$ cat config.mk
export PLATFORM = asap7
export DESIGN_NAME = mmio_spi_ctrl
export DESIGN_NICKNAME = d
export VERILOG_FILES = /design/src/rtl/mmio_spi_ctrl.sv
export SDC_FILE = /design/constraint.sdc
export NUM_CORES = 1
export LEC_CHECK = 0
export BUFFER_PORTS_ARGS = -buffer_cell BUFx4_ASAP7_75t_R
export CORE_MARGIN = 1
export CORE_UTILIZATION = 60
export CORNER = BC
export CTS_CLUSTER_DIAMETER = 10
export DETAILED_ROUTE_END_ITERATION = 16
export PLACE_DENSITY = 0.81
export SYNTH_ARGS = -nofsm -noshare
export SYNTH_HDL_FRONTEND = slang
export SYNTH_SLANG_ARGS = --single-unit
$ cat constraint.sdc
# times in ps, capacitances in fF
create_clock -name CLK -period 310 [get_ports CLK]
set_input_delay 15.5 -clock CLK [delete_from_list [all_inputs] [get_ports CLK]]
set_output_delay 15.5 -clock CLK [all_outputs]
set_load 2 [all_outputs]
$ cat src/rtl/mmio_spi_ctrl.sv
// FIFO-buffered SPI master on the OTTER IOBUS: TXDATA/RXDATA/STATUS/CTRL window.
// Optional SPI_LOOPBACK_EN adds CTRL[24] LOOP, feeding SDO back into the receiver.
module mmio_spi_ctrl #(
    parameter logic [31:0] BASE_ADDR  = 32'h1120_0000,
    parameter int          DATA_W     = 8,
    parameter int          FIFO_DEPTH = 8,
    parameter int          NUM_CS     = 1,
    parameter logic [15:0] RESET_DIV  = 16'd49
) (
    input  logic              CLK,
    input  logic              RST,
    input  logic [31:0]       IOBUS_ADDR,
    input  logic [31:0]       IOBUS_OUT,
    input  logic              IOBUS_WR,
    output logic [31:0]       IOBUS_IN,
    output logic              SPI_SCLK,
    output logic              SPI_SDO,
    input  logic              SPI_SDI,
    output logic [NUM_CS-1:0] SPI_CS
);
    localparam int AW = (FIFO_DEPTH > 1) ? $clog2(FIFO_DEPTH) : 1;
    localparam int CW = $clog2(FIFO_DEPTH) + 1;

    typedef enum logic [2:0] {S_IDLE, S_SETUP, S_SHIFT, S_LAST, S_GAP} state_t;

    state_t              r_state;
    logic [15:0]         r_div, r_div_l, r_hcnt;
    logic                r_cpol, r_cpha, r_cpha_l, r_en;
    logic [3:0]          r_cs_sel;
    logic                r_tx_ovf, r_rx_ovf;
    logic                r_sclk, r_sdo;
    logic [NUM_CS-1:0]   r_cs;
    logic [DATA_W-1:0]   r_tx, r_rx;
    logic [6:0]          r_tog;

    logic [DATA_W-1:0]   r_tx_mem [FIFO_DEPTH];
    logic [DATA_W-1:0]   r_rx_mem [FIFO_DEPTH];
    logic [AW-1:0]       r_tx_wr, r_tx_rd, r_rx_wr, r_rx_rd;
    logic [CW-1:0]       r_tx_cnt, r_rx_cnt;

    logic w_sel_tx, w_sel_rx, w_sel_st, w_sel_ctrl;
    logic w_tx_full, w_tx_empty, w_rx_full, w_rx_empty;
    logic w_tx_wr, w_tx_push, w_tx_pop, w_rx_push, w_rx_pop, w_rx_done;
    logic w_hdone, w_loop, w_sin, w_sample;
    logic [DATA_W-1:0] w_tx_shl;
    logic [DATA_W:0]   w_rx_cat;
    logic w_unused;

    assign w_sel_tx   = (IOBUS_ADDR == BASE_ADDR);
    assign w_sel_rx   = (IOBUS_ADDR == BASE_ADDR + 32'h4);
    assign w_sel_st   = (IOBUS_ADDR == BASE_ADDR + 32'h8);
    assign w_sel_ctrl = (IOBUS_ADDR == BASE_ADDR + 32'hC);
    assign w_unused   = ^IOBUS_OUT;

    assign w_tx_full  = (r_tx_cnt == CW'(FIFO_DEPTH));
    assign w_tx_empty = (r_tx_cnt == '0);
    assign w_rx_full  = (r_rx_cnt == CW'(FIFO_DEPTH));
    assign w_rx_empty = (r_rx_cnt == '0);

    assign w_hdone   = (r_hcnt == r_div_l);
    // A new frame is pulled from TX either from IDLE or at the end of LAST (back-to-back).
    assign w_tx_pop  = r_en && !w_tx_empty &&
                       (r_state == S_IDLE || (r_state == S_LAST && w_hdone));
    assign w_tx_wr   = IOBUS_WR && w_sel_tx;
    assign w_tx_push = w_tx_wr && (!w_tx_full || w_tx_pop);
    assign w_rx_pop  = IOBUS_WR && w_sel_rx && !w_rx_empty;
    assign w_rx_done = (r_state == S_LAST) && w_hdone;
    assign w_rx_push = w_rx_done && (!w_rx_full || w_rx_pop);

    assign w_sin    = w_loop ? r_sdo : SPI_SDI;
    assign w_tx_shl = r_tx << 1;
    assign w_rx_cat = {r_rx, w_sin};
    // Leading edges are even toggle indices; CPHA picks whether they sample or shift.
    assign w_sample = (r_tog[0] == 1'b0) ^ r_cpha_l;

`ifdef SPI_LOOPBACK_EN
    logic r_loop;
    always_ff @(posedge CLK) begin
        if (RST)                        r_loop <= 1'b0;
        else if (IOBUS_WR && w_sel_ctrl) r_loop <= IOBUS_OUT[24];
    end
    assign w_loop = r_loop;
`else
    assign w_loop = 1'b0;
`endif

    function automatic logic [NUM_CS-1:0] cs_decode(input logic [3:0] sel);
        logic [NUM_CS-1:0] v;
        v = '1;
        for (int i = 0; i < NUM_CS; i++)
            if (sel == 4'(i)) v[i] = 1'b0;
        return v;
    endfunction

    function automatic logic [7:0] sat8(input logic [CW-1:0] c);
        logic [31:0] v;
        v = 32'(c);
        return (v > 32'd255) ? 8'hFF : v[7:0];
    endfunction

    always_ff @(posedge CLK) begin
        if (RST) begin
            r_div    <= RESET_DIV;
            r_cpol   <= 1'b0;
            r_cpha   <= 1'b0;
            r_en     <= 1'b0;
            r_cs_sel <= 4'd0;
            r_tx_ovf <= 1'b0;
            r_rx_ovf <= 1'b0;
        end else begin
            if (IOBUS_WR && w_sel_ctrl) begin
                r_div    <= IOBUS_OUT[15:0];
                r_cpol   <= IOBUS_OUT[16];
                r_cpha   <= IOBUS_OUT[17];
                r_en     <= IOBUS_OUT[18];
                r_cs_sel <= IOBUS_OUT[22:19];
            end
            if (IOBUS_WR && w_sel_st && IOBUS_OUT[5]) r_tx_ovf <= 1'b0;
            if (IOBUS_WR && w_sel_st && IOBUS_OUT[6]) r_rx_ovf <= 1'b0;
            if (w_tx_wr && !w_tx_push)                r_tx_ovf <= 1'b1;
            if (w_rx_done && !w_rx_push)              r_rx_ovf <= 1'b1;
        end
    end

    always_ff @(posedge CLK) begin
        if (w_tx_push) r_tx_mem[r_tx_wr] <= IOBUS_OUT[DATA_W-1:0];
        if (w_rx_push) r_rx_mem[r_rx_wr] <= r_rx;
    end

    always_ff @(posedge CLK) begin
        if (RST) begin
            r_tx_wr <= '0; r_tx_rd <= '0; r_tx_cnt <= '0;
            r_rx_wr <= '0; r_rx_rd <= '0; r_rx_cnt <= '0;
        end else begin
            if (w_tx_push) r_tx_wr <= r_tx_wr + 1'b1;
            if (w_tx_pop)  r_tx_rd <= r_tx_rd + 1'b1;
            if (w_tx_push && !w_tx_pop)      r_tx_cnt <= r_tx_cnt + 1'b1;
            else if (!w_tx_push && w_tx_pop) r_tx_cnt <= r_tx_cnt - 1'b1;
            if (w_rx_push) r_rx_wr <= r_rx_wr + 1'b1;
            if (w_rx_pop)  r_rx_rd <= r_rx_rd + 1'b1;
            if (w_rx_push && !w_rx_pop)      r_rx_cnt <= r_rx_cnt + 1'b1;
            else if (!w_rx_push && w_rx_pop) r_rx_cnt <= r_rx_cnt - 1'b1;
        end
    end

    always_ff @(posedge CLK) begin
        if (RST) begin
            r_state  <= S_IDLE;
            r_sclk   <= 1'b0;
            r_sdo    <= 1'b0;
            r_cs     <= '1;
            r_hcnt   <= '0;
            r_tog    <= '0;
            r_tx     <= '0;
            r_rx     <= '0;
            r_div_l  <= '0;
            r_cpha_l <= 1'b0;
        end else begin
            case (r_state)
                S_IDLE: begin
                    r_sclk <= r_cpol;
                    r_sdo  <= 1'b0;
                    r_cs   <= '1;
                    r_hcnt <= '0;
                    if (w_tx_pop) begin
                        r_tx     <= r_tx_mem[r_tx_rd];
                        r_rx     <= '0;
                        r_tog    <= '0;
                        r_div_l  <= r_div;
                        r_cpha_l <= r_cpha;
                        r_cs     <= cs_decode(r_cs_sel);
                        r_sdo    <= r_cpha ? 1'b0 : r_tx_mem[r_tx_rd][DATA_W-1];
                        r_state  <= S_SETUP;
                    end
                end
                S_SETUP, S_SHIFT: begin
                    if (w_hdone) begin
                        r_hcnt <= '0;
                        r_sclk <= ~r_sclk;
                        r_tog  <= r_tog + 1'b1;
                        if (w_sample) begin
                            r_rx <= w_rx_cat[DATA_W-1:0];
                        end else begin
                            r_tx  <= w_tx_shl;
                            r_sdo <= r_cpha_l ? r_tx[DATA_W-1] : w_tx_shl[DATA_W-1];
                        end
                        r_state <= (r_tog == 7'(2*DATA_W-1)) ? S_LAST : S_SHIFT;
                    end else begin
                        r_hcnt <= r_hcnt + 1'b1;
                    end
                end
                S_LAST: begin
                    if (w_hdone) begin
                        r_hcnt <= '0;
                        if (w_tx_pop) begin
                            r_tx     <= r_tx_mem[r_tx_rd];
                            r_rx     <= '0;
                            r_tog    <= '0;
                            r_div_l  <= r_div;
                            r_cpha_l <= r_cpha;
                            r_sclk   <= r_cpol;
                            r_sdo    <= r_cpha ? 1'b0 : r_tx_mem[r_tx_rd][DATA_W-1];
                            r_state  <= S_SETUP;
                        end else begin
                            r_cs    <= '1;
                            r_sdo   <= 1'b0;
                            r_state <= S_GAP;
                        end
                    end else begin
                        r_hcnt <= r_hcnt + 1'b1;
                    end
                end
                S_GAP: begin
                    if (w_hdone) begin
                        r_hcnt  <= '0;
                        r_state <= S_IDLE;
                    end else begin
                        r_hcnt <= r_hcnt + 1'b1;
                    end
                end
                default: r_state <= S_IDLE;
            endcase
        end
    end

    always_comb begin
        IOBUS_IN = '0;
        if (w_sel_rx) begin
            if (!w_rx_empty) IOBUS_IN[DATA_W-1:0] = r_rx_mem[r_rx_rd];
        end else if (w_sel_st) begin
            IOBUS_IN = {8'd0, sat8(r_rx_cnt), sat8(r_tx_cnt), 1'b0, r_rx_ovf, r_tx_ovf,
                        w_rx_empty, w_rx_full, w_tx_empty, w_tx_full, (r_state != S_IDLE)};
        end else if (w_sel_ctrl) begin
            IOBUS_IN = {7'd0, w_loop, 1'b0, r_cs_sel, r_en, r_cpha, r_cpol, r_div};
        end
    end

    assign SPI_SCLK = r_sclk;
    assign SPI_SDO  = r_sdo;
    assign SPI_CS   = r_cs;
endmodule

$ cat asap7_excerpts/config.mk
# Some lines of asap7/config.mk
# A value set with ?= is a default, which the design's own settings replace.
export DONT_USE_CELLS          = *x1p*_ASAP7* *xp*_ASAP7*
export DONT_USE_CELLS          += SDF* ICG*
export MIN_ROUTING_LAYER       ?= M2
export MIN_CLK_ROUTING_LAYER   ?= M4
export MAX_ROUTING_LAYER       ?= M7
$ cat asap7_excerpts/tech.lef
# Some lines of asap7/lef/asap7_tech_1x_201209.lef
LAYER M2
  TYPE ROUTING ;
  DIRECTION HORIZONTAL ;
  WIDTH 0.018 ;
  PITCH 0.045 0.036 ;
END M2
LAYER M3
  TYPE ROUTING ;
  DIRECTION VERTICAL ;
  PITCH 0.036 ;
  WIDTH 0.018 ;
END M3
LAYER M4
  TYPE ROUTING ;
  DIRECTION HORIZONTAL ;
  PITCH 0.048 ;
  WIDTH 0.024 ;
END M4
LAYER M5
  TYPE ROUTING ;
  DIRECTION VERTICAL ;
  PITCH 0.048 ;
  WIDTH 0.024 ;
END M5
LAYER M6
  TYPE ROUTING ;
  DIRECTION HORIZONTAL ;
  PITCH 0.064 ;
  WIDTH 0.032 ;
END M6
LAYER M7
  TYPE ROUTING ;
  DIRECTION VERTICAL ;
  PITCH 0.064 ;
  WIDTH 0.032 ;
  TYPE ROUTING ;
  DIRECTION VERTICAL ;
END M7
# Some lines of asap7/lef/asap7sc7p5t_28_R_1x_220121a.lef
SITE asap7sc7p5t
  CLASS CORE ;
  SIZE 0.054 BY 0.270 ;
END asap7sc7p5t
$ cat asap7_excerpts/setRC.tcl
# Some lines of asap7/setRC.tcl
# Resistance in kohm and capacitance in fF, per um of wire. Final timing uses extracted values instead.
set_layer_rc -layer M2 -resistance 4.62311E-02 -capacitance 1.84542E-01
set_layer_rc -layer M3 -resistance 3.63251E-02 -capacitance 1.53955E-01
set_layer_rc -layer M4 -resistance 2.03083E-02 -capacitance 1.89434E-01
set_layer_rc -layer M5 -resistance 1.93005E-02 -capacitance 1.71593E-01
set_layer_rc -layer M6 -resistance 1.18619E-02 -capacitance 1.76146E-01
set_layer_rc -layer M7 -resistance 1.25311E-02 -capacitance 1.47030E-01
set_wire_rc -signal -resistance 3.23151E-02 -capacitance 1.73323E-01
set_wire_rc -clock -resistance 5.13971E-02 -capacitance 1.44549E-01
$ cat asap7_excerpts/cells.lib
/* Parts of the Liberty data used for synthesis and timing (excerpt, values as in the source). It
   holds, for a selection of cell families, the type with the most total area after synthesis of the
   first run. Some cells of the worst setup path after layout of the first run are included. Delay
   tables are given for some arcs of that path, cut to the rows and columns near its slews and
   loads. Of an arc's conditions, only those that set its delay on the path are kept. The other
   tables are samples, cut to their first index points. Units and nominal conditions, the same in
   each file, are given once. Other cells, attributes and tables are omitted. */
/* asap7/lib/NLDM/asap7sc7p5t_AO_RVT_FF_nldm_211120.lib.gz */
library (asap7sc7p5t_AO_RVT_FF_nldm_211120) {
  delay_model : table_lookup;
  capacitive_load_unit (1,ff);
  leakage_power_unit : "1pW";
  time_unit : "1ps";
  voltage_unit : "1V";
  nom_temperature : 0;
  nom_voltage : 0.77;
  operating_conditions (PVT_0P77V_0C) {
    process : 1;
    temperature : 0;
    voltage : 0.77;
  }
  cell (AO21x1_ASAP7_75t_R) {
    area : 0.08748;
    leakage_power () {
      value : 82.0151;
    }
    pin (Y) {
      direction : output;
      function : "(A1 * A2) + (B)";
    }
    pin (A1) {
      direction : input;
      capacitance : 0.620008;
    }
    pin (A2) {
      direction : input;
      capacitance : 0.634173;
    }
    pin (B) {
      direction : input;
      capacitance : 0.634463;
    }
  }
}
/* asap7/lib/NLDM/asap7sc7p5t_INVBUF_RVT_FF_nldm_220122.lib.gz */
library (asap7sc7p5t_INVBUF_RVT_FF_nldm_211120) {
  cell (BUFx2_ASAP7_75t_R) {
    area : 0.0729;
    leakage_power () {
      value : 86.9786;
    }
    pin (Y) {
      direction : output;
      function : "A";
    }
    pin (A) {
      direction : input;
      capacitance : 0.577042;
    }
  }
}
/* asap7/lib/NLDM/asap7sc7p5t_OA_RVT_FF_nldm_211120.lib.gz */
library (asap7sc7p5t_OA_RVT_FF_nldm_211120) {
  lu_table_template (delay_template_7x7_x1) {
    variable_1 : input_net_transition;
    variable_2 : total_output_net_capacitance;
  }
  cell (OA211x2_ASAP7_75t_R) {
    area : 0.11664;
    leakage_power () {
      value : 109.87;
    }
    pin (Y) {
      direction : output;
      function : "(A1 * B * C) + (A2 * B * C)";
      timing () {
        related_pin : "B";
        timing_sense : positive_unate;
        timing_type : combinational;
        when : "(A1 * A2 * C)";
        cell_fall (delay_template_7x7_x1) {
          index_1 ("10, 20, 40");
          index_2 ("1.44, 2.88");
          values ( \
            "27.1545, 30.0301", \
            "30.2822, 33.1619", \
            "37.2423, 40.0897" \
          );
        }
      }
    }
    pin (A1) {
      direction : input;
      capacitance : 0.541166;
    }
    pin (A2) {
      direction : input;
      capacitance : 0.570419;
    }
    pin (B) {
      direction : input;
      capacitance : 0.437017;
    }
    pin (C) {
      direction : input;
      capacitance : 0.447261;
    }
  }
}
/* asap7/lib/NLDM/asap7sc7p5t_SIMPLE_RVT_FF_nldm_211120.lib.gz */
library (asap7sc7p5t_SIMPLE_RVT_FF_nldm_250407) {
  lu_table_template (delay_template_7x7) {
    variable_1 : input_net_transition;
    variable_2 : total_output_net_capacitance;
  }
  cell (AND2x2_ASAP7_75t_R) {
    area : 0.08748;
    pin (Y) {
      direction : output;
      function : "(A * B)";
      timing () {
        related_pin : "A";
        timing_sense : positive_unate;
        timing_type : combinational;
        cell_fall (delay_template_7x7) {
          index_1 ("5, 10, 20");
          index_2 ("1.44, 2.88, 5.76");
          values ( \
            "14.7889, 17.0451, 20.8803", \
            "16.4898, 18.7461, 22.5859", \
            "19.8157, 22.0731, 25.917" \
          );
        }
      }
    }
    pin (A) {
      direction : input;
      capacitance : 0.565527;
    }
    pin (B) {
      direction : input;
      capacitance : 0.577011;
    }
  }
  cell (NAND2x1_ASAP7_75t_R) {
    area : 0.08748;
    cell_leakage_power : 73.0228;
    leakage_power () {
      value : 73.0228;
    }
    pin (Y) {
      direction : output;
      function : "(!A) + (!B)";
      timing () {
        related_pin : "B";
        timing_sense : negative_unate;
        timing_type : combinational;
        cell_fall (delay_template_7x7) {
          index_1 ("40, 80");
          index_2 ("0.72, 1.44, 2.88");
          values ( \
            "9.01385, 12.2779, 17.3905", \
            "10.4924, 14.7092, 21.5665" \
          );
        }
      }
    }
    pin (A) {
      direction : input;
      capacitance : 1.07898;
    }
    pin (B) {
      direction : input;
      capacitance : 1.08055;
    }
  }
  cell (OR3x1_ASAP7_75t_R) {
    area : 0.08748;
    pin (Y) {
      direction : output;
      function : "(A) + (B) + (C)";
      timing () {
        related_pin : "C";
        timing_sense : positive_unate;
        timing_type : combinational;
        cell_fall (delay_template_7x7) {
          index_1 ("10, 20, 40");
          index_2 ("0.72, 1.44, 2.88");
          values ( \
            "20.6325, 23.1986, 27.4568", \
            "22.3352, 24.8895, 29.1497", \
            "24.8863, 27.5249, 31.9081" \
          );
        }
      }
    }
    pin (A) {
      direction : input;
      capacitance : 0.653695;
    }
    pin (B) {
      direction : input;
      capacitance : 0.613187;
    }
    pin (C) {
      direction : input;
      capacitance : 0.646268;
    }
  }
}
/* asap7/lib/NLDM/asap7sc7p5t_SEQ_RVT_FF_nldm_220123.lib */
library (asap7sc7p5t_SEQ_RVT_FF_nldm_220123) {
  power_lut_template (passive_power_template_7x1) {
    variable_1 : input_transition_time;
  }
  cell (DFFHQNx1_ASAP7_75t_R) {
    area : 0.2916;
    leakage_power () {
      value : 150.698;
    }
    pin (QN) {
      direction : output;
      function : "IQN";
    }
    pin (CLK) {
      direction : input;
      capacitance : 0.52201;
      internal_power () {
        when : "(!D * !QN)";
        fall_power (passive_power_template_7x1) {
          index_1 ("5, 10, 20");
          values ( \
            "0.729938, 0.724046, 0.718802" \
          );
        }
      }
    }
    pin (D) {
      direction : input;
      capacitance : 0.62135;
    }
    ff (IQN,IQNN) {
      clocked_on : "CLK";
      next_state : "!D";
    }
  }
}
# Use of the excerpt's cells after synthesis of the first run
[synth_cells_by_type]
columns = ["cell", "n", "total_area_um2"]
rows = [
  ["DFFHQNx1", 241, 70.276],
  ["NAND2x1", 161, 14.084],
  ["OA211x2", 107, 12.480],
  ["AO21x1", 107, 9.360],
  ["BUFx2", 100, 7.290],
  ["OR3x1", 69, 6.036],
  ["AND2x2", 65, 5.686],
  ["other types (36)", 595, 56.468],
  ["all cells", 1445, 181.681],
]

# Cell delays on the worst setup path of the routed design of the first run
# With extracted wires. A load is pins plus wire; the timer also models wire resistance, so a delay can differ from the table's value at that load.
[layout_launch]
path_type = "register to output"
launch_clk_at_ps = 73.7
[layout_path_arcs]
columns = ["cell", "pins", "edges", "wire_delay_in_ps", "in_slew_ps", "fanout", "output_load_fF", "arc_delay_ps", "t_out_ps"]
rows = [
  ["DFFHQNx1", "CLK to QN", "rise to rise", 0.0, 12.4, 1, 0.99, 37.1, 110.9],
  ["BUFx8", "A to Y", "rise to rise", 0.1, 14.1, 58, 54.51, 29.9, 140.8],
  ["NAND2x1", "B to Y", "rise to fall", 19.8, 79.5, 1, 0.57, 9.6, 170.2],
  ["OA211x2", "B to Y", "fall to fall", 0.0, 15.8, 1, 1.00, 28.1, 198.4],
  ["OR3x1", "C to Y", "fall to fall", 0.1, 10.6, 1, 0.78, 20.9, 219.4],
  ["AND2x2", "A to Y", "fall to fall", 0.1, 9.2, 1, 1.78, 16.6, 236.1],
  ["AO222x2", "B2 to Y", "fall to fall", 0.4, 8.4, 1, 0.63, 29.4, 265.9],
  ["BUFx4", "A to Y", "fall to fall", 0.0, 9.5, 1, 2.95, 20.2, 286.1],
]
[layout_capture]
arrival_ps = 286.7
required_ps = 294.5
slack_ps = 7.8

==> impl_metrics.csv, run 1 <==
group,metric,value,unit
sta,maxSlewHeadroom,59.4,%
worst_hold_path,hold_class,"in2reg",
run_status,status,"complete, no violations",
global_route,grt_pass1_vias,12191,
cts,cts_root_buf,"BUFx4",
cells_and_area,fill_cells,1465,
global_route,grt_first_pass_wirelength,5940,um
global_route,grt_usage,11.7,%
synth,ys_top_cells_by_count,"DFFHQNx1, INVx1, NAND2x1, OA21x2",
drt,vias_per_cell,7.73,
synth,ys_warn_count,1,
power,clock_power_share,34.3,%
cells_and_area,nets,1654,
cts,cts_inserted_buffers,29,
synth,synth_most_common_cell,"DFFHQNx1",
global_route,globalRouteOverflowTotal,0,
power,p_per_area,15300,nW/um2
power,leakagePower,146,nW
drt,ant_nets,0,
setup_path,crit_type,"reg2out",
synth,yosysUniqueCellTypes,43,
setup_path,cp_max_fo,58,
power,finalPower,3.12,mW
power,ir_worst_vdd,5.78,mV
cts,cts_tree,"built",
placement,io_buffers,84,
drt,vias,13419,
cells_and_area,antenna_cells,0,
setup_path,worstPathCellList,"BUFx8 > NAND2x1 > OA211x2 > OR3x1 > AND2x2 > AO222x2 > BUFx4",
drt,first_iter_violations,314,
synth,synth_top_area_cell,"DFFHQNx1",
floorplan,die_w,19.4,um
placement,place_congestion,0.561,
power,swShare,28.2,%
setup_path,arrival,287,ps
drt,drc_errors,0,
cts,clkLatencyLatePin,77,ps
setup_path,critical_path_buf_inv_count,2,
sta,fmax,3310,MHz
synth,syn_avg_cell_area,0.126,um2
drt,drt-total-wl,3810,um
floorplan,row_count,64,
cts,clockBufferDepth,3,
setup_path,start_kind,"flip-flop",
run,max-cap-violations,0,
floorplan,design.core.area,300,um2
setup_path,critical-path-top-delay-family,"compound AO/OA/AOI/OAI gates",
power,seqPwrFrac,42.5,%
sta,whs,4.11,ps
cells_and_area,drive_gt1_share,38.0,%
drt,m3_length,1920,um
synth,async_flop_share,0,%
cells_and_area,final_core_util,68.1,%
synth,yosysSeqAreaShare,38.7,%
cells_and_area,syn2layout_area_growth,12.3,%
setup_path,endpoint_kind,"primary output",
synth,synth_flop_cell,"DFFHQNx1",
synth,synth.top_cells.by_area,"DFFHQNx1, NAND2x1, OA211x2, OA21x2, AO21x1",
setup_path,cp_slowest_cell,"DFFHQNx1",
drt,drtPass1Iterations,6,
sta,fin_crit,302,ps
power,switching_power,0.881,mW
power,cell_internal_pwr,2.24,mW
cts,clkSinkCount,241,
synth,syn-instance-count,1445,
sta,fin_crit_sh,97.5,%
floorplan,die_h,19.4,um
setup_path,cp.required,295,ps
floorplan,ios,103,
placement,dp_hpwl,2530,um
cts,htree_levels,1,
sta,skew,8.30,ps
setup_path,slowest_delay,37,ps
synth,ys_ff_latch,241,
global_route,grt_max_degree,67,
sta,tightest_slew,130,ps
cts,clk_pin_slew,14,ps
sta,finalSetupViolCount,0,
floorplan,die_area,376,um2
synth,netlist.area_leader.share,38.7,%
drt,wire_per_inst,2.19,um
sta,report.final.slew_viol_count,0,
power,power_frac_comb,23.2,%
floorplan,start_util,60.7,%
setup_path,ff2ff_setup_slack,13,ps
drt,m2_length,1360,um
drt,dr_wl_m4,370,um
sta,finalHoldViolCount,0,
synth,syn_area,182,um2
worst min-delay path: stages:
cell     delay (ps)
BUFx2            11
BUFx4            18
BUFx2            13
OA211x2          21
BUFx2            13
power by group through the flow:
stage	Sequential, mW	Clock, mW	Combinational [mW]
3_3_place_gp	1.36	0	0.687
3_5_place_dp	1.37	0	0.694
5_1_grt	1.33	1.11	0.752
2_1_floorplan	1.34	0	0.636
6_report	1.33	1.07	0.723
4_1_cts	1.33	1.07	0.714
path summary, 6_finish.rpt:
kind | cells past startpoint | endpoint | from
max | 7 | IOBUS_IN[6] | flip-flop
min | 5 | r_div[14] | IOBUS_OUT[14]
min reg2reg | 1 | SPI_SCLK | SPI_SCLK
max reg2reg | 8 | r_tx_mem[0][5] | r_hcnt[4]
sequential cells by signal (all words and copies together), names as in the netlist, 7 cells and up, named ones only:
register and flops:
r_rx_mem 64, r_tx_mem 64, r_div 16, r_div_l 16
r_hcnt 16, r_rx 8, r_tx 8, r_tog 7
logic make-up (layout without fill, tap and decap cells):
kind of cell	count (synthesis)	in the layout	synth area share [%]
and+or+nand+nor	455	455	23.4
AOI/OAI and AO/OA	446	446	27.1
buffers and inverters	279	433	8.77
DFF	241	241	38.7
xor gates and xnor gates	22	22	1.94
adders and majority gates	1	1	0.112
other	1	9	0.0241
area by class of cell:
cell class | count | area [um2] | share of cell area (%)
tie cells | 9 | 0.394 | 0.193
repair buffers | 214 | 18.9 | 9.24
clock buffers | 51 | 7.79 | 3.82
flip-flops and latches | 241 | 70.3 | 34.5
multi-input cells | 924 | 95.4 | 46.8
inverters | 166 | 7.26 | 3.56
well taps | 128 | 3.73 | 1.83
clock inverters | 2 | 0.219 | 0.107
cells in the final DEF (no fill, tap or decap), types with 10 or more instances in the layout:
master / synthesis / routed
DFFHQNx1: 241 / 241
INVx1: 166 / 166
NAND2x1: 161 / 161
OA21x2: 118 / 118
AO21x1: 107 / 107
OA211x2: 107 / 107
BUFx2: 100 / 102
BUFx4: 1 / 87
OR3x1: 69 / 69
AND2x2: 65 / 65
AOI21x1: 56 / 56
AND3x1: 36 / 36
NOR2x1: 31 / 31
BUFx3: 8 / 28
OR4x1: 27 / 27
BUFx8: 0 / 27
AND4x1: 21 / 21
OR5x1: 15 / 15
OR2x2: 13 / 13
OAI22x1: 13 / 13
BUFx4f: 0 / 12
XOR2x2: 11 / 11
XNOR2x2: 11 / 11
AOI211x1: 10 / 10
through the flow:
stage          TNS, ps  setup WS [ps]  instance area, um2  cells
2_1_floorplan        0           25.1                 182   1453
3_3_place_gp         0           22.3                 189   1585
3_5_place_dp         0           20.0                 189   1585
4_1_cts              0           8.88                 203   1724
5_1_grt          -3.12          -1.14                 204   1735
6_report             0           7.76                 204   1735
layer usage:
layer / GRT usage (%) / vias to the layer above / share of wire (%)
M1: - / 5242 / -
M2: 26.7 / 7230 / 36
M3: 25.0 / 808 / 51
M4: 2.05 / 139 / 9.7
M5: 2.87 / 0 / 4.0
M6: 0 / 0 / 0
M7: 0 / - / 0
timing repair:
item / 4_1_cts / 5_1_grt
endpoints found under the hold margin: 120 / 11
hold buffers: 86 / 11
setup endpoints to repair: 0 / 9
gates resized for setup: 0 / 2
setup buffers: 0 / 0
No activity file was read; power rests on OpenSTA's default activity.
==> run 2: changes to the inputs <==
--- a/config.mk
+++ b/config.mk
@@ -5,6 +5,7 @@
 export SDC_FILE = /design/constraint.sdc
 export NUM_CORES = 1
 export LEC_CHECK = 0
+export ABC_AREA = 1
 export BUFFER_PORTS_ARGS = -buffer_cell BUFx4_ASAP7_75t_R
 export CORE_MARGIN = 1
 export CORE_UTILIZATION = 60
==> run 2 against run 1 <==
Effect of this change:
- sequential cell count unchanged
- critical path type is now reg2reg
- critical endpoint is now r_tx_mem[1][3]
- via count decreased by 4.2%
- largest cell class unchanged
- cell count rose by 0.29%
- the run now ends with negative hold slack unresolved
- register-to-register slack lost 4 ps
- sequential power up 3%
- critical path depth up 5
- first-iteration DRC count decreased by 6.4%
- non-clock buffer count increased by 1
- setup slack gained 1.8 ps
==> impl_metrics.csv, run 2 <==
group,metric,value,unit
drt,vias,12860,
synth,ys_ff_latch,241,
power,seqPwrFrac,45.3,%
cells_and_area,mostFrequentLayoutCells,"AO21x1, DFFHQNx1, NOR2x1, INVx1, BUFx2",
placement,place_congestion,0.609,
drt,m2_length,1340,um
setup_path,slowest_delay,53,ps
global_route,globalRouteOverflowTotal,0,
power,finalPower,3.01,mW
placement,io_buffers,84,
drt,first_iter_violations,294,
sta,finalHoldViolCount,1,
worst_hold_path,hold_class,"in2reg",
setup_path,critical_path_buf_inv_count,2,
floorplan,design.core.area,294,um2
setup_path,cp_max_fo,16,
setup_path,cp.required,375,ps
placement,dpl-instance-area,187,um2
setup_path,arrival,365,ps
synth,synth_top_area_cell,"DFFHQNx1",
setup_path,worstPathCellList,"XOR2x2 > NOR2x1 > NAND2x1 > NOR2x1 > AOI21x1 > NOR3x2 > OA211x2 > NAND2x1 > INVx2 > NOR2x1 > AO21x1 > BUFx2",
setup_path,start_kind,"flip-flop",
run,max-cap-violations,0,
setup_path,endpoint_kind,"flip-flop",
power,swShare,28.4,%
cts,cts_tree,"built",
cts,clk_pin_slew,13,ps
synth,yosysUniqueCellTypes,44,
cts,cts_root_buf,"BUFx4",
synth,syn_avg_cell_area,0.125,um2
sta,report.final.slew_viol_count,0,
placement,dp_hpwl,2540,um
sta,fmax,3330,MHz
power,power_frac_comb,22.4,%
cts,clkSinkCount,241,
synth,synth.top_cells.by_area,"DFFHQNx1, AO21x1, NOR2x1, NAND2x1, INVx1",
cells_and_area,final_cell_area,201,um2
power,switching_power,0.857,mW
drt,wire_per_inst,2.10,um
power,p_per_area,15000,nW/um2
synth,async_flop_share,0,%
power,cell_internal_pwr,2.16,mW
setup_path,cp_slowest_cell,"DFFHQNx2",
sta,rsz0062_at_grt,"true",
floorplan,row_count,63,
sta,skew,5.79,ps
setup_path,crit_top_cell,"NOR2x1",
drt,drtPass1Iterations,4,
cells_and_area,layout_commonest_cell,"AO21x1",
cts,clkLatencyLatePin,75,ps
floorplan,die_h,19.3,um
synth,yosysSeqAreaShare,39.1,%
sta,maxSlewHeadroom,56.7,%
synth,ys_warn_count,1,
global_route,grt_max_degree,65,
cells_and_area,top_regs,"r_rx_mem (64), r_tx_mem (64)",
global_route,grt_usage,11.8,%
synth,syn-instance-count,1434,
synth,synth_most_common_cell,"AO21x1",
cts,cts_inserted_buffers,28,
synth,synth_flop_cell,"DFFHQNx1",
drt,drc_errors,0,
synth,ys_top_cells_by_count,"AO21x1, DFFHQNx1, NOR2x1, INVx1, NAND2x1",
cells_and_area,drive_gt1_share,30.2,%
cells_and_area,antenna_cells,0,
sta,finalSetupViolCount,0,
power,ir_worst_vdd,5.69,mV
sta,whs,-0.130,ps
synth,netlist.area_leader.share,39.1,%
cts,clockBufferDepth,3,
floorplan,start_util,61.2,%
sta,fin_crit_sh,96.9,%
drt,ant_nets,0,
drt,dr_wl_m4,451,um
global_route,grt_pass1_vias,11665,
power,clock_power_share,32.3,%
floorplan,die_w,19.3,um
drt,m3_length,1780,um
run_status,status,"finished with violations",
cells_and_area,nets,1662,
cts,htree_levels,1,
synth,syn_area,180,um2
sta,tightest_slew,139,ps
cells_and_area,syn2layout_area_growth,11.7,%
drt,drt-total-wl,3650,um
floorplan,ios,103,
floorplan,die_area,373,um2
setup_path,critical-path-top-delay-family,"simple AND/OR/NAND/NOR gates",
setup_path,crit_type,"reg2reg",
drt,vias_per_cell,7.39,
global_route,grt_first_pass_wirelength,5710,um
power,leakagePower,137,nW
run_status,violations,"negative hold slack",
sta,fin_crit,300,ps
## run 2: final timing paths
kind | from | end | slack (ps) | cells after the start
min | RST | SPI_SDO | -0.1 | 4
max | r_hcnt[0] | r_tx_mem[1][3] | 10 | 12
max reg2reg | r_hcnt[0] | r_tx_mem[1][3] | 10 | 12
min reg2reg | r_div[2] | r_div_l[2] | 33 | 1
## run 2: cell families (layout without fill, tap and decap cells)
group	after synthesis	in the layout	share of synthesized area, %
buffers and inverters	251	423	8.89
and+or+nand+nor	416	416	21.5
other	1	9	0.0243
DFF	241	241	39.1
adders and majority gates	2	2	0.186
xor gates and xnor gates	38	38	3.40
AOI/OAI and AO/OA	485	485	26.9
## run 2: layout make-up
type	instances	area (um2)
sequential	241	70.3
multi-input combinational	941	93.6
inverter	157	7.01
tap	126	3.67
clock buffer	48	6.88
tie	9	0.394
fill	1468	92.9
timing repair buffer	215	18.9
clock inverter	3	0.262
## run 2: through the flow
step | hold WS (ps) | setup WS [ps] | util, % | std cells | setup TNS (ps)
after global placement | 34.8 | 19.2 | 63.7 | 1600 | 0
after floorplan | 19.1 | 35.1 | - | 1442 | 0
after detailed placement | 35.1 | 16.8 | 63.7 | 1600 | 0
after CTS | 0.449 | 5.00 | 68.3 | 1736 | 0
after global routing | 0.151 | -0.121 | 68.4 | 1740 | -0.121
final | -0.130 | 9.56 | 68.4 | 1740 | 0
## run 2: timing repair
action	CTS	global route
gates resized for setup	0	4
hold buffers	85	4
setup endpoints to repair	0	7
endpoints found under the hold margin	99	4
setup buffers	0	0
## run 2: tightest hold or removal path: cells and delay by family
kind	cells	cell delay (ps)
AOI/OAI and AO/OA	1	13
buffers and inverters	3	54
## run 2: metal layers
layer | share of wire (%) | track usage (%) | up-vias
M1 | - | - | 5088
M2 | 37 | 28.0 | 6879
M3 | 49 | 24.5 | 807
M4 | 12 | 2.49 | 82
M5 | 2.1 | 1.98 | 2
M6 | 0 | 0 | 2
M7 | 0.027 | 0 | -
## run 2: power by group through the flow
stage | combinational, mW | sequential [mW] | clock [mW]
finish | 0.674 | 1.37 | 0.973
global route | 0.704 | 1.37 | 1.01
detailed placement | 0.650 | 1.40 | 0
CTS | 0.671 | 1.37 | 0.975
floorplan | 0.556 | 1.40 | 0
global placement | 0.643 | 1.41 | 0
==> run 3: changes to the inputs <==
==> constraint.sdc (replaced) <==
# times in ps, capacitances in fF
create_clock -name CLK -period 360 [get_ports CLK]
set_input_delay 18 -clock CLK [delete_from_list [all_inputs] [get_ports CLK]]
set_output_delay 18 -clock CLK [all_outputs]
set_load 2 [all_outputs]
==> run 3 against run 2 <==
Effect of this change:
- the run now ends clean
- global-route usage is 0.056 points lower
- sequential share of layout area rose by 0.26 points
- count of clock-buffer cells in the layout rose by 2
- design area is 0.78% lower
- non-clock buffer count fell by 23
- critical path depth shrank 4
- routed wire length down 1.9%
- cell count shrank 1.3%
- clock skew decreased by 0.63 ps
- via count down 3.0%
- highest routed layer is now M5
==> impl_metrics.csv, run 3 (synthesized netlist as in run 2, its figures left out) <==
group,metric,value,unit
floorplan,row_count,63,
global_route,grt_first_pass_wirelength,5690,um
floorplan,die_h,19.3,um
drt,vias,12472,
cts,cts_inserted_buffers,28,
placement,place_inst,1583,
cells_and_area,mostFrequentLayoutCells,"AO21x1, DFFHQNx1, NOR2x1, INVx1, BUFx2",
setup_path,start_kind,"flip-flop",
floorplan,design.core.area,294,um2
drt,first_iter_violations,364,
setup_path,crit_type,"reg2out",
global_route,grt_pass1_vias,11418,
cts,clockBufferDepth,3,
cts,htree_levels,1,
power,ir_worst_vdd,4.48,mV
drt,ant_nets,0,
power,p_per_area,13200,nW/um2
run,max-cap-violations,0,
setup_path,endpoint_kind,"primary output",
cts,holdBufCountCts,82,
power,finalPower,2.64,mW
drt,vias_per_cell,7.26,
sta,skew,5.16,ps
cts,postCtsSetupRepairBufs,0,
global_route,grt_max_degree,72,
cts,clk_pin_slew,12,ps
cts,clkSinkCount,241,
drt,drc_errors,0,
sta,report.final.slew_viol_count,0,
cells_and_area,layout_commonest_cell,"AO21x1",
placement,io_buffers,84,
placement,dp_hpwl,2450,um
sta,rsz0062_at_grt,"false",
global_route,grt_usage,11.7,%
sta,fin_crit,334,ps
cts,clkLatencyLatePin,73,ps
floorplan,start_util,61.2,%
cts,cts_root_buf,"BUFx4",
run_status,status,"complete, no violations",
sta,final.setup.worst_slack,25.8,ps
sta,fmax,2990,MHz
floorplan,ios,103,
cells_and_area,top_regs,"r_rx_mem (64), r_tx_mem (64)",
worst_hold_path,hold_class,"in2reg",
sta,finalHoldViolCount,0,
setup_path,cp.required,342,ps
cts,cts_tree,"built",
setup_path,arrival,316,ps
setup_path,cp_max_fo,14,
drt,wire_per_inst,2.09,um
floorplan,die_area,373,um2
sta,maxSlewHeadroom,56.3,%
sta,finalSetupViolCount,0,
drt,drt-total-wl,3580,um
floorplan,die_w,19.3,um
cells_and_area,drive_gt1_share,29.1,%
cells_and_area,nets,1639,
sta,fin_crit_sh,92.8,%
cts,post_cts_resized,0,
sta,fin_setup_tns,0,ps
drt,drtPass1Iterations,6,
power,leakagePower,135,nW
cells_and_area,antenna_cells,0,
sta,tightest_slew,140,ps
placement,place_congestion,0.571,
cells_and_area,fin_cells,1718,
global_route,globalRouteOverflowTotal,0,
cells_and_area,syn2layout_area_growth,10.9,%
placement,pre_cts_ws,57.6,ps
-- run 3: where the power goes --
part           switching (mW)  internal [mW]  total (mW)
combinational           0.316          0.257       0.573
clock                   0.368          0.517       0.886
sequential             0.0525           1.13        1.18
total                   0.737           1.90        2.64
-- run 3: through the flow --
stage / instance area [um2] / util [%] / hold slack (ps)
final: 199 / 67.9 / 2.98
after global routing: 199 / 67.9 / 0.653
after CTS: 199 / 67.8 / 0.0116
after detailed placement: 186 / 63.2 / 35.2
after global placement: 186 / 63.2 / 34.7
after floorplan: 180 / - / 21.6
-- run 3: final timing paths --
path                  from        endpoint  slack, ps  cells past startpoint
max              flip-flop     IOBUS_IN[5]         26                      8
min          IOBUS_ADDR[2]        r_tx_ovf          3                      5
max reg2reg      r_hcnt[0]  r_tx_mem[3][5]         51                     12
min reg2reg       r_div[2]      r_div_l[2]         33                      1
-- run 3: area by class of cell --
cell class                      count  area [um2]
Sequential cell                   241        70.3
Tap cell                          126        3.67
Clock buffer                       50        7.45
Tie cell                            9       0.394
Clock inverter                      2       0.175
Multi-Input combinational cell    941        93.6
Timing Repair Buffer              192        16.9
Fill cell                        1500        94.5
Inverter                          157        7.00
-- run 3: critical path, cell delays in order, from the launching register on --
cell and delay (ps):
DFFHQNx1 39, INVx1 40, BUFx3 39, OA21x2 22
OA21x2 16, AO21x1 18, AO32x1 25, AO21x1 19
BUFx4 21
-- run 3: per-layer routing --
layer	part of all wire [%]	vias up	track usage (%)	wire [um]
M1	-	5044	-	-
M2	38	6702	28.9	1370
M5	1.5	0	1.56	54
M3	49	661	23.9	1740
M4	12	65	2.47	416
M6	0	0	0	0
M7	0	-	0	0
